<file path="config.mk">
export PLATFORM = ihp-sg13g2
export DESIGN_NAME = hazard_ctl_flat
export DESIGN_NICKNAME = d
export VERILOG_FILES = /design/src/rtl/hazard_ctl_pkg.sv /design/src/rtl/hazard_ctl_if.sv /design/src/rtl/hazard_ctl_match.sv /design/src/rtl/hazard_ctl.sv /design/src/flat_wrapper.sv
export SDC_FILE = /design/constraint.sdc
export NUM_CORES = 1
export LEC_CHECK = 0
export BUFFER_PORTS_ARGS = -buffer_cell sg13g2_buf_4
export CAP_MARGIN = 20
export CORE_MARGIN = 25
export CORE_UTILIZATION = 50
export DETAILED_ROUTE_END_ITERATION = 12
export MAX_ROUTING_LAYER = Metal4
export PLACE_DENSITY_LB_ADDON = 0.1
export SYNTH_ARGS = -nofsm -noshare
export SYNTH_HDL_FRONTEND = slang
export SYNTH_SLANG_ARGS = --single-unit
</file>
<file path="constraint.sdc">
create_clock -name clk -period 1.9 [get_ports clk]
set_clock_uncertainty 0.2 [all_clocks]
set_input_delay 0.285 -clock clk [delete_from_list [all_inputs] [get_ports clk]]
set_output_delay 0.285 -clock clk [all_outputs]
set_load 0.01 [all_outputs]
</file>
<file path="src/rtl/hazard_ctl_pkg.sv">
// Shared types and constants for the pipeline hazard sequencer.
package hazard_ctl_pkg;

    localparam int REGADDRSIZE = 5;
    localparam logic [REGADDRSIZE-1:0] XZR = 5'd31;

    typedef enum logic {
        HZ_RUN     = 1'b0,
        HZ_MULBUSY = 1'b1
    } hz_state_e;

    typedef struct packed {
        logic pc_write;
        logic ifid_write;
        logic ifid_flush;
        logic idex_write;
        logic idex_bubble;
        logic exmem_bubble;
    } hz_ctl_t;

    localparam hz_ctl_t CTL_NORMAL   = hz_ctl_t'(6'b110100);
    localparam hz_ctl_t CTL_LOADUSE  = hz_ctl_t'(6'b000110);
    localparam hz_ctl_t CTL_MULSTALL = hz_ctl_t'(6'b000001);
    localparam hz_ctl_t CTL_FLUSH    = hz_ctl_t'(6'b111111);
    // Reset drains the pipe: ID/EX and EX/MEM keep loading bubbles.
    localparam hz_ctl_t CTL_RESET    = hz_ctl_t'(6'b001111);

endpackage

</file>
<file path="src/rtl/hazard_ctl_if.sv">
// Observation inputs from ID/EX/MEM and the stage-control outputs of hazard_ctl.
import hazard_ctl_pkg::*;

interface hazard_ctl_if #(
    parameter int CNTSIZE = 32
);
    logic [REGADDRSIZE-1:0] ifid_ra;
    logic [REGADDRSIZE-1:0] ifid_rb;
    logic                   id_usesra;
    logic                   id_usesrb;
    logic                   idex_memread;
    logic                   idex_multi;
    logic                   idex_nop;
    logic [REGADDRSIZE-1:0] idex_rd;
    logic                   branch_taken;
    logic                   pc_write;
    logic                   ifid_write;
    logic                   ifid_flush;
    logic                   idex_write;
    logic                   idex_bubble;
    logic                   exmem_bubble;
    logic                   busy;
    logic [CNTSIZE-1:0]     stall_count;
    logic [CNTSIZE-1:0]     flush_count;

    modport master (
        output ifid_ra, ifid_rb, id_usesra, id_usesrb, idex_memread, idex_multi,
               idex_nop, idex_rd, branch_taken,
        input  pc_write, ifid_write, ifid_flush, idex_write, idex_bubble,
               exmem_bubble, busy, stall_count, flush_count
    );

    modport slave (
        input  ifid_ra, ifid_rb, id_usesra, id_usesrb, idex_memread, idex_multi,
               idex_nop, idex_rd, branch_taken,
        output pc_write, ifid_write, ifid_flush, idex_write, idex_bubble,
               exmem_bubble, busy, stall_count, flush_count
    );
endinterface

</file>
<file path="src/rtl/hazard_ctl_match.sv">
// Load-use detector: a live load in EX writing a register the ID instruction reads.
import hazard_ctl_pkg::*;

module hazard_ctl_match (
    input  logic [REGADDRSIZE-1:0] ra,
    input  logic [REGADDRSIZE-1:0] rb,
    input  logic                   usesra,
    input  logic                   usesrb,
    input  logic                   memread,
    input  logic                   nop,
    input  logic [REGADDRSIZE-1:0] rd,
    output logic                   loaduse
);
    logic hit_a, hit_b;

    assign hit_a   = usesra && (ra == rd);
    assign hit_b   = usesrb && (rb == rd);
    // XZR reads are constant zero, so a load targeting it never creates a dependency.
    assign loaduse = memread && !nop && (rd != XZR) && (hit_a || hit_b);
endmodule

</file>
<file path="src/rtl/hazard_ctl.sv">
// Pipeline sequencer: load-use / multi-cycle EX stalls, branch flushes, perf counters.
import hazard_ctl_pkg::*;

module hazard_ctl #(
    parameter int MULCYCLES = 4,
    parameter int CNTSIZE   = 32
) (
    input  logic        clk,
    input  logic        rst,
    hazard_ctl_if.slave bus
);
    localparam int CW = (MULCYCLES > 2) ? $clog2(MULCYCLES) : 1;
    localparam logic [CW-1:0] CNT_START = CW'(MULCYCLES - 2);

    hz_state_e          state, state_n;
    logic [CW-1:0]      cnt, cnt_n;
    hz_ctl_t            ctl;
    logic               loaduse, mulstart;
    logic [CNTSIZE-1:0] stall_cnt, flush_cnt;

    hazard_ctl_match u_match (
        .ra      (bus.ifid_ra),
        .rb      (bus.ifid_rb),
        .usesra  (bus.id_usesra),
        .usesrb  (bus.id_usesrb),
        .memread (bus.idex_memread),
        .nop     (bus.idex_nop),
        .rd      (bus.idex_rd),
        .loaduse (loaduse)
    );

    assign mulstart = bus.idex_multi && !bus.idex_nop;

    always_comb begin
        ctl     = CTL_NORMAL;
        state_n = state;
        cnt_n   = cnt;
        if (rst) begin
            ctl     = CTL_RESET;
            state_n = HZ_RUN;
            cnt_n   = '0;
        end else if (bus.branch_taken) begin
            // The branch is older than anything in EX, so it also kills a pending mul.
            ctl     = CTL_FLUSH;
            state_n = HZ_RUN;
            cnt_n   = '0;
        end else begin
            case (state)
                HZ_RUN: begin
                    if (mulstart) begin
                        ctl     = CTL_MULSTALL;
                        state_n = HZ_MULBUSY;
                        cnt_n   = CNT_START;
                    end else if (loaduse) begin
                        ctl = CTL_LOADUSE;
                    end
                end
                HZ_MULBUSY: begin
                    if (cnt != '0) begin
                        ctl   = CTL_MULSTALL;
                        cnt_n = cnt - 1'b1;
                    end else begin
                        // Release cycle: the finished mul leaves EX; don't restart on it.
                        ctl     = loaduse ? CTL_LOADUSE : CTL_NORMAL;
                        state_n = HZ_RUN;
                    end
                end
                default: begin
                    state_n = HZ_RUN;
                    cnt_n   = '0;
                end
            endcase
        end
    end

    always_ff @(posedge clk) begin
        if (rst) begin
            state     <= HZ_RUN;
            cnt       <= '0;
            stall_cnt <= '0;
            flush_cnt <= '0;
        end else begin
            state <= state_n;
            cnt   <= cnt_n;
            if (!ctl.pc_write && (stall_cnt != '1))
                stall_cnt <= stall_cnt + 1'b1;
            if (bus.branch_taken && (flush_cnt != '1))
                flush_cnt <= flush_cnt + 1'b1;
        end
    end

    assign bus.pc_write     = ctl.pc_write;
    assign bus.ifid_write   = ctl.ifid_write;
    assign bus.ifid_flush   = ctl.ifid_flush;
    assign bus.idex_write   = ctl.idex_write;
    assign bus.idex_bubble  = ctl.idex_bubble;
    assign bus.exmem_bubble = ctl.exmem_bubble;
    assign bus.busy         = (state == HZ_MULBUSY);
    assign bus.stall_count  = stall_cnt;
    assign bus.flush_count  = flush_cnt;
endmodule
</file>
<file path="src/flat_wrapper.sv">
// flat-port wrapper written by rule: the top's interface ports become plain ports
module hazard_ctl_flat 
#(
    parameter int MULCYCLES = 4,
    parameter int CNTSIZE   = 32
)
  (clk, rst, bus_ifid_ra, bus_ifid_rb, bus_id_usesra, bus_id_usesrb, bus_idex_memread, bus_idex_multi, bus_idex_nop, bus_idex_rd, bus_branch_taken, bus_pc_write, bus_ifid_write, bus_ifid_flush, bus_idex_write, bus_idex_bubble, bus_exmem_bubble, bus_busy, bus_stall_count, bus_flush_count);
  hazard_ctl_if #(.CNTSIZE(CNTSIZE)) bus_i ();
  input  logic clk;
  input  logic rst;
  input wire logic [$bits(bus_i.ifid_ra)-1:0] bus_ifid_ra;
  input wire logic [$bits(bus_i.ifid_rb)-1:0] bus_ifid_rb;
  input wire logic [$bits(bus_i.id_usesra)-1:0] bus_id_usesra;
  input wire logic [$bits(bus_i.id_usesrb)-1:0] bus_id_usesrb;
  input wire logic [$bits(bus_i.idex_memread)-1:0] bus_idex_memread;
  input wire logic [$bits(bus_i.idex_multi)-1:0] bus_idex_multi;
  input wire logic [$bits(bus_i.idex_nop)-1:0] bus_idex_nop;
  input wire logic [$bits(bus_i.idex_rd)-1:0] bus_idex_rd;
  input wire logic [$bits(bus_i.branch_taken)-1:0] bus_branch_taken;
  output wire logic [$bits(bus_i.pc_write)-1:0] bus_pc_write;
  output wire logic [$bits(bus_i.ifid_write)-1:0] bus_ifid_write;
  output wire logic [$bits(bus_i.ifid_flush)-1:0] bus_ifid_flush;
  output wire logic [$bits(bus_i.idex_write)-1:0] bus_idex_write;
  output wire logic [$bits(bus_i.idex_bubble)-1:0] bus_idex_bubble;
  output wire logic [$bits(bus_i.exmem_bubble)-1:0] bus_exmem_bubble;
  output wire logic [$bits(bus_i.busy)-1:0] bus_busy;
  output wire logic [$bits(bus_i.stall_count)-1:0] bus_stall_count;
  output wire logic [$bits(bus_i.flush_count)-1:0] bus_flush_count;
  assign bus_i.ifid_ra = bus_ifid_ra;
  assign bus_i.ifid_rb = bus_ifid_rb;
  assign bus_i.id_usesra = bus_id_usesra;
  assign bus_i.id_usesrb = bus_id_usesrb;
  assign bus_i.idex_memread = bus_idex_memread;
  assign bus_i.idex_multi = bus_idex_multi;
  assign bus_i.idex_nop = bus_idex_nop;
  assign bus_i.idex_rd = bus_idex_rd;
  assign bus_i.branch_taken = bus_branch_taken;
  assign bus_pc_write = bus_i.pc_write;
  assign bus_ifid_write = bus_i.ifid_write;
  assign bus_ifid_flush = bus_i.ifid_flush;
  assign bus_idex_write = bus_i.idex_write;
  assign bus_idex_bubble = bus_i.idex_bubble;
  assign bus_exmem_bubble = bus_i.exmem_bubble;
  assign bus_busy = bus_i.busy;
  assign bus_stall_count = bus_i.stall_count;
  assign bus_flush_count = bus_i.flush_count;
  hazard_ctl #(.MULCYCLES(MULCYCLES), .CNTSIZE(CNTSIZE)) u_core (.clk(clk), .rst(rst), .bus(bus_i));
endmodule
</file>
==> flow_summary.toml, run 1 <==
[hold_path]
min_from = "rst"
hold_class = "in -> reg"

[final_layout]
nets = 676
areaGrowthSynthToFinish_pct = 33.4
drive_gt1_frac = 0.203
diodes = 0
fin_area_mm2 = 0.00961

[placed_design]
place_congestion = 0.629
place_area_mm2 = 0.00906
portBuffers = 93
dpl.hpwl_um = 12200

[clock_network]
root_buffer = "buf_4"
path_clk_slew_ps = 30
tritoncts = "done"
clock_latency_ps = 340
clockBufferDepth = 2
cts_sinks = 67
htree_levels = 4
numCtsBuffers = 17

[global_routing]
overflow = 0
grt_pass1_vias = 3712
antenna_found_initial = 0
track_usage = 0.101
grt_max_degree = 17
grt_pass1_wl_um = 24000

[routing]
postRouteAntennaNets = 0
dr_total_vias = 3599
wl_per_cell_um = 22.7
via_per_inst = 5.42
drc_errors = 0
first_iter_violations = 211
routed_wl_um = 15100
drt-pass1-iter-count = 4

[sta]
finalHoldViolations = 0
drv_slew = 0
fmaxAchievable_ghz = 0.558
drv_fanout = 1
final-setup-viol-count = 0
maxSlewHeadroom = 0.865
finalCritPeriodShare = 0.944
grt_setup_unrepaired = "no"
finalCriticalPeriod_ps = 1790
setup_tns_ps = 0
worstMarginPinSlew_ps = 339

[flow_run]
maxCapViolCount = 0

[synthesis]
yosysWarningCount = 1
synth-seq-cells = 67
yosys.cell_types.count = 36
syn_inst = 456
syn_area_mm2 = 0.00721
synth-seq-area-share = 0.455
synth_area_per_cell_um2 = 15.8

[outcome]
status = "complete, but fails checks"
violations = "fanout limit"

[floorplanning]
floorplan.rows = 31
n_tap_cell = 0
die_h_um = 170
core_area_mm2 = 0.0140
start_util = 0.515
dieArea_mm2 = 0.0289
die-width_um = 170
io_pins = 94

[worst_setup_path]
crit_top_cell = "buf_4"
path_buf_inv = 4
critPathLaunch = "u_core.bus.busy"
cp-end-kind = "primary output"
crit_type = "reg -> out"
cp_top_family = "buffers and inverters"
required_ps = 1410
max_stage_delay_ps = 200
cp.arrival_ps = 1310
r2r-start = "u_core.bus.stall_count[9]"
crit_chain = "or2_1 -> o21ai_1 -> a21oi_1 -> o21ai_1 -> buf_4 -> buf_4 -> inv_1 -> buf_4"
cp-start-kind = "register"
crit_path_top_delay_cell = "dfrbpq_2"
crit_fanout = 7

[pwr]
leakage_nw = 330
power_density_mw_per_mm2 = 328
ir_drop_v = 0.00518
[path summary, 6_finish.rpt]
kind | to | slack [ps] | depth (start not counted)
hold / removal | u_core.bus.stall_count[2] | 20 | 3
setup reg to reg | u_core.bus.stall_count[29] | 160 | 7
hold reg to reg | u_core.cnt[1] | 110 | 2
setup / recovery | bus_ifid_write | 110 | 8
[cell families after synthesis]
| kind of cell | after synthesis | synth area share |
|---|---|---|
| xor+xnor | 34 | 0.0685 |
| other cells | 1 | 0.00101 |
| compound gates | 70 | 0.108 |
| simple gates | 212 | 0.280 |
| mux | 7 | 0.0176 |
| flops | 67 | 0.455 |
| buf+inv | 65 | 0.0697 |
[layer usage]
layer   global-route usage  vias to the layer above  wire length [µm]
Metal1                   -                     1959                 -
Metal3               0.102                       61              5920
Metal4             0.00109                        0               296
Metal5                   -                        -                 0
Metal2               0.199                     1579              8860
[stage by stage]
stage,hold WS (ps),total power (W),util,worst slack (ps),cells
floorplan,85.4,0.00202,-,181,522
global route,3.25,0.00326,0.686,1.33,664
finish,17.5,0.00315,0.686,107,664
detailed placement,101,0.00209,0.647,101,626
global placement,98.3,0.00209,0.647,140,626
CTS,13.7,0.00317,0.682,11.3,658
[layout by cell type, fill, tap and decap left out, drive strengths merged, types with 15 or more instances in the layout]
cell      n
a21oi    35
nor4     17
a21o     24
xor2     19
xnor2    15
nor2     53
buf     158
and2     15
inv      48
nand4    21
dfrbpq   67
nand3    41
tiehi    67
nor3     15
[worst reg2reg max path: cells and delay by family (launching register included)]
| family | cells | stage delay (ps) |
|---|---|---|
| and+or+nand+nor | 4 | 700 |
| AOI/OAI and AO/OA | 1 | 200 |
| DFF | 1 | 230 |
| buffers and inverters | 1 | 140 |
| muxes | 1 | 160 |
[power breakdown]
group          switching [W]  internal (W)  total, W
sequential        0.00000656       0.00192   0.00192
combinational      0.0000825     0.0000688  0.000151
clock               0.000418      0.000654   0.00107
[repair_timing]
item                                   4_1_cts  5_1_grt
gates resized for setup                      1        2
endpoints found under the hold margin        1        0
pin swaps                                    1        5
hold buffers                                 1        0
setup endpoints to repair                    2       10
setup buffers                                1        6
[synthesized netlist by cell type]
cell / number / area share
nor2_2: 1 / 0.0015
nand2_1: 12 / 0.012
and3_1: 7 / 0.012
a21o_1: 24 / 0.042
nand3_1: 41 / 0.052
nor4_2: 3 / 0.0091
and4_1: 10 / 0.020
nor3_1: 15 / 0.019
tiehi: 1 / 0.0010
buf_1: 19 / 0.019
a22oi_1: 1 / 0.0015
buf_8: 2 / 0.0065
inv_2: 1 / 0.0010
o21ai_1: 9 / 0.011
xor2_1: 19 / 0.038
nor2b_1: 11 / 0.014
nand3b_1: 1 / 0.0018
nor2_1: 52 / 0.052
nor4_1: 14 / 0.021
inv_1: 34 / 0.026
or3_1: 4 / 0.0070
buf_2: 1 / 0.0013
a21oi_1: 26 / 0.033
buf_4: 7 / 0.014
a21oi_2: 9 / 0.018
nand4_1: 21 / 0.032
dlygate4sd2_1: 1 / 0.0020
or4_1: 1 / 0.0020
mux2_1: 7 / 0.018
a221oi_1: 1 / 0.0020
or2_1: 1 / 0.0013
dfrbpq_1: 67 / 0.46
and2_1: 15 / 0.019
xnor2_1: 15 / 0.030
nand2b_1: 2 / 0.0025
or2_2: 1 / 0.0015
[sequential cells by signal (all words and copies together), names as in the netlist]
signal,count
u_core.cnt,2
u_core.bus.stall_count,32
u_core.bus.busy,1
u_core.bus.flush_count,32
[final cells by class]
type | count | area [µm²]
tie cells | 67 | 486
fillers | 691 | 4390
repair buffers | 142 | 1770
flip-flops and latches | 67 | 3290
inverters | 35 | 192
clock inverters | 13 | 70.8
multi-input cells | 323 | 3410
clock buffers | 17 | 392
Power figures use the tool's default switching activity.
==> inputs of run 2 (changes only) <==
==> constraint.sdc (replaced) <==
create_clock -name clk -period 1.9 [get_ports clk]
set_clock_uncertainty 0.2 [all_clocks]
set_input_delay 0.38 -clock clk [delete_from_list [all_inputs] [get_ports clk]]
set_output_delay 0.38 -clock clk [all_outputs]
set_load 0.01 [all_outputs]
==> flow_summary.toml, run 2 (synthesis results as in run 1) <==
[final_layout]
fill_cells = 694
final_common_cell = "buf_4"
fin_area_mm2 = 0.00969
areaGrowthSynthToFinish_pct = 34.4
nets = 687
drive_gt1_frac = 0.203
multi_input_area_mm2 = 0.00341
regArea_mm2 = 0.00328
diodes = 0
final_cell_mix = "buf_4 (96), tiehi (67), dfrbpq_1 (66)"

[placed_design]
portBuffers = 93
place_congestion = 0.634
dpl.hpwl_um = 12100
place_area_mm2 = 0.00905

[sta]
hold-worst-slack_ps = 110
drv_fanout = 1
grt_setup_unrepaired = "yes"
final-setup-viol-count = 0
finalCriticalPeriod_ps = 1890
fmaxAchievable_ghz = 0.529
setup_tns_ps = 0
finalCritPeriodShare = 0.996
worstMarginPinSlew_ps = 365
maxSlewHeadroom = 0.854
drv_slew = 0
finalHoldViolations = 0

[worst_setup_path]
cp.depth = 20
critical_path.endpoint = "u_core.cnt[0]"
crit_chain = "o21ai_1 -> buf_1 -> buf_1 -> buf_1 -> buf_1 -> buf_1 -> buf_1 -> buf_1 -> buf_1 -> buf_1 -> buf_1 -> buf_1 -> buf_1 -> buf_1 -> buf_1 -> buf_1 -> buf_1 -> nor2_1 -> a21oi_1 -> nor2_1"
cp-start-kind = "register"
reg2reg_depth = 20
required_ps = 1910
cp_top_family = "buffers and inverters"
critPathLaunch = "u_core.cnt[0]"
r2r-start = "u_core.cnt[0]"
path_buf_inv = 16
cp-end-kind = "register"
crit_path_top_delay_cell = "dfrbpq_2"
r2r_end = "u_core.cnt[0]"
rrSetupSlack_ps = 8
crit_fanout = 4
crit_top_cell = "buf_1"
max_stage_delay_ps = 200
crit_type = "reg -> reg"
cp.arrival_ps = 1900

[clock_network]
numCtsBuffers = 17
cts_sinks = 67
clock_latency_ps = 330
htree_levels = 4
tritoncts = "done"
root_buffer = "buf_4"
clockBufferDepth = 2
path_clk_slew_ps = 30
cts_hold_buf = 0

[routing]
drc_errors = 0
dr_total_vias = 3725
drt-pass1-iter-count = 5
postRouteAntennaNets = 0
routed_wl_um = 15100
via_per_inst = 5.52
wl_per_cell_um = 22.4
first_iter_violations = 198

[flow_run]
maxCapViolCount = 0

[floorplanning]
die_h_um = 170
die-width_um = 170
n_tap_cell = 0
floorplan.rows = 31
io_pins = 94
start_util = 0.515
core_area_mm2 = 0.0140
dieArea_mm2 = 0.0289

[outcome]
status = "complete, but fails checks"
violations = "fanout limit"

[pwr]
ir_drop_v = 0.00511
power_density_mw_per_mm2 = 324
leakage_nw = 326

[global_routing]
grt_pass1_vias = 3659
track_usage = 0.0980
grt_pass1_wl_um = 23500
antenna_found_initial = 0
grt_max_degree = 17
overflow = 0

[hold_path]
hold_class = "reg -> reg"
==> run 2: changes by cell type in the layout (fill, tap and decap cells not counted), sizes merged <==
| cell | change |
|---|---|
| buf | +12 |
| dlygate4sd3 | -1 |
==> run 2: tightest hold or removal path, delay by kind of cell, from the launching register on <==
family	cells	cell delay (ps)
DFF	1	190
AOI/OAI and AO/OA	1	50
and+or+nand+nor	1	40
==> run 2: repair_timing <==
action / 4_1_cts / 5_1_grt
pin swaps: 2 / 5
gates resized for setup: 0 / 2
setup buffers: 1 / 21
endpoints found under the setup margin: 3 / 26
==> run 2: stage by stage <==
step	std cells	utilization	setup slack, ps	total power [W]
after floorplan	522	-	49.6	0.00202
after global placement	623	0.646	29.9	0.00209
after detailed placement	623	0.646	14.2	0.00209
after CTS	654	0.679	5.40	0.00316
after global routing	675	0.692	-114	0.00325
final	675	0.692	8.07	0.00314
==> run 2: per-layer routing <==
| metal | GRT usage | vias up | wire length (µm) | share of wire |
|---|---|---|---|---|
| Metal4 | 0 | 0 | 391 | 0.026 |
| Metal3 | 0.101 | 83 | 5930 | 0.39 |
| Metal5 | - | - | 0 | 0 |
| Metal1 | - | 1992 | - | - |
| Metal2 | 0.192 | 1650 | 8830 | 0.58 |
==> run 2: area by class of cell <==
cell class / count / area share
Clock inverter: 13 / 0.00731
Tie cell: 67 / 0.0502
Multi-Input combinational cell: 323 / 0.353
Inverter: 35 / 0.0199
Sequential cell: 67 / 0.339
Timing Repair Buffer: 153 / 0.191
Clock buffer: 17 / 0.0405
==> run 2: report_power, final <==
group	internal, W	switching, W
clock	0.000653	0.000407
sequential	0.00192	0.00000573
combinational	0.0000692	0.0000845
total	0.00264	0.000498
==> run 2: worst min-delay path by stage <==
stage	start	end	slack, ps	cells after the start
floorplan	u_core.cnt[1]	u_core.cnt[1]	90	2
global placement	u_core.bus.flush_count[16]	u_core.bus.flush_count[16]	90	2
detailed placement	u_core.bus.flush_count[16]	u_core.bus.flush_count[16]	100	2
CTS	bus_idex_multi	u_core.cnt[1]	80	5
global route	bus_idex_multi	u_core.cnt[1]	100	5
finish	u_core.bus.flush_count[16]	u_core.bus.flush_count[16]	110	2
==> inputs of run 3 (changes only) <==
GPL_ROUTABILITY_DRIVEN = 0   (was default)
clock period = 2.1 ns   (was 1.9 ns; I/O delays follow)
==> flow_summary.toml, run 3 (synthesis results as in run 1) <==
[routing]
postRouteAntennaNets = 0
wl_per_cell_um = 22.1
drc_errors = 0
wl_metal2_um = 8450
dr_wl_metal4_um = 211
drt-pass1-iter-count = 4
via_per_inst = 5.40
dr_total_vias = 3511
routed_wl_um = 14400
metal3_length_um = 5700
first_iter_violations = 217

[placed_design]
portBuffers = 93
dpl.hpwl_um = 11600

[floorplanning]
die_h_um = 170
io_pins = 94
dieArea_mm2 = 0.0289
n_tap_cell = 0
floorplan.rows = 31
die-width_um = 170
start_util = 0.515
core_area_mm2 = 0.0140

[sta]
worstMarginPinSlew_ps = 364
finalCriticalPeriod_ps = 1910
drv_slew = 0
maxSlewHeadroom = 0.855
drv_fanout = 1
grt_setup_unrepaired = "no"
final-setup-viol-count = 0
hold-worst-slack_ps = 110
finalCritPeriodShare = 0.908
finalHoldViolations = 0
fmaxAchievable_ghz = 0.525
setup_tns_ps = 0

[clock_network]
cts_hold_buf = 0
clockBufferDepth = 2
htree_levels = 4
tritoncts = "done"
postCtsResizedCells = 0
path_clk_slew_ps = 30
cts_sinks = 67
cts_post_setup_buffers_inserted = 0
numCtsBuffers = 17
root_buffer = "buf_4"
clock_latency_ps = 330

[hold_path]
hold_class = "reg -> reg"
min_from = "u_core.bus.flush_count[20]"
holdPathStages = 2
hold_end = "u_core.bus.flush_count[20]"

[final_layout]
nets = 662
areaGrowthSynthToFinish_pct = 31.9
final_common_cell = "buf_4"
final_cell_mix = "buf_4 (95), dfrbpq_1 (67), tiehi (67)"
drive_gt1_frac = 0.203
diodes = 0

[flow_run]
maxCapViolCount = 0

[worst_setup_path]
crit_type = "in -> out"
cp.arrival_ps = 1290
required_ps = 1480
crit_fanout = 3
cp-end-kind = "primary output"
r2r_end = "u_core.bus.stall_count[3]"
r2r-start = "u_core.bus.stall_count[8]"
cp-start-kind = "input port"
rrSetupSlack_ps = 230
reg2reg_depth = 7

[global_routing]
antenna_found_initial = 0
track_usage = 0.0968
overflow = 0
grt_max_degree = 17
grt_pass1_wl_um = 23100
grt_pass1_vias = 3504

[outcome]
status = "complete, but fails checks"
violations = "fanout limit"

[pwr]
leakage_nw = 344
power_density_mw_per_mm2 = 300
ir_drop_v = 0.00934
power.total_w = 0.00285
==> run 3: changes by cell type in the layout (fill, tap and decap cells not counted) <==
cell / previous run / this run
buf_1: 49 / 28
buf_2: 7 / 3
buf_4: 96 / 95
buf_8: 18 / 19
dfrbpq_1: 66 / 67
dfrbpq_2: 1 / 0
==> run 3: where the power goes <==
group	internal, W	total (W)	switching, W
clock network	0.000592	0.000973	0.000381
logic	0.0000626	0.000135	0.0000728
registers	0.00174	0.00174	0.00000659
total	0.00239	0.00285	0.000460
==> run 3: how the worst max path moves through the flow <==
| stage | start | cells past startpoint | to |
|---|---|---|---|
| floorplan | bus_idex_rd[2] | 8 | bus_pc_write |
| global placement | bus_idex_rd[2] | 10 | u_core.bus.stall_count[26] |
| detailed placement | bus_idex_rd[1] | 10 | u_core.bus.stall_count[25] |
| CTS | bus_idex_rd[2] | 7 | bus_ifid_write |
| global route | u_core.bus.busy | 6 | bus_ifid_write |
| finish | bus_idex_rd[2] | 7 | bus_ifid_write |
==> run 3: final cells by class <==
cell class / count / area [µm²]
clock buffers: 17 / 392
clock inverters: 13 / 70.8
fillers: 681 / 4500
inverters: 35 / 192
multi-input cells: 323 / 3410
flip-flops and latches: 67 / 3280
tie cells: 67 / 486
repair buffers: 128 / 1670
==> run 3: critical path, stage by stage <==
cell	delay [ps]
buf_4	60
xor2_1	100
nor4_1	160
a22oi_1	120
o21ai_1	220
inv_1	90
buf_4	90
==> run 3: per-stage QoR <==
| stage | setup slack (ps) | util | instance area (µm²) | cells |
|---|---|---|---|---|
| CTS | 180 | 0.679 | 9500 | 650 |
| global placement | 171 | 0.646 | 9040 | 620 |
| finish | 194 | 0.679 | 9500 | 650 |
| global route | 39.7 | 0.679 | 9500 | 650 |
| floorplan | 111 | - | 7690 | 522 |
| detailed placement | 135 | 0.646 | 9040 | 620 |
==> run 3: metal layers <==
metal,global-route usage,vias to the layer above,part of all wire
Metal5,-,-,0
Metal1,-,1930,-
Metal2,0.193,1531,0.59
Metal4,0,0,0.015
Metal3,0.0975,50,0.40
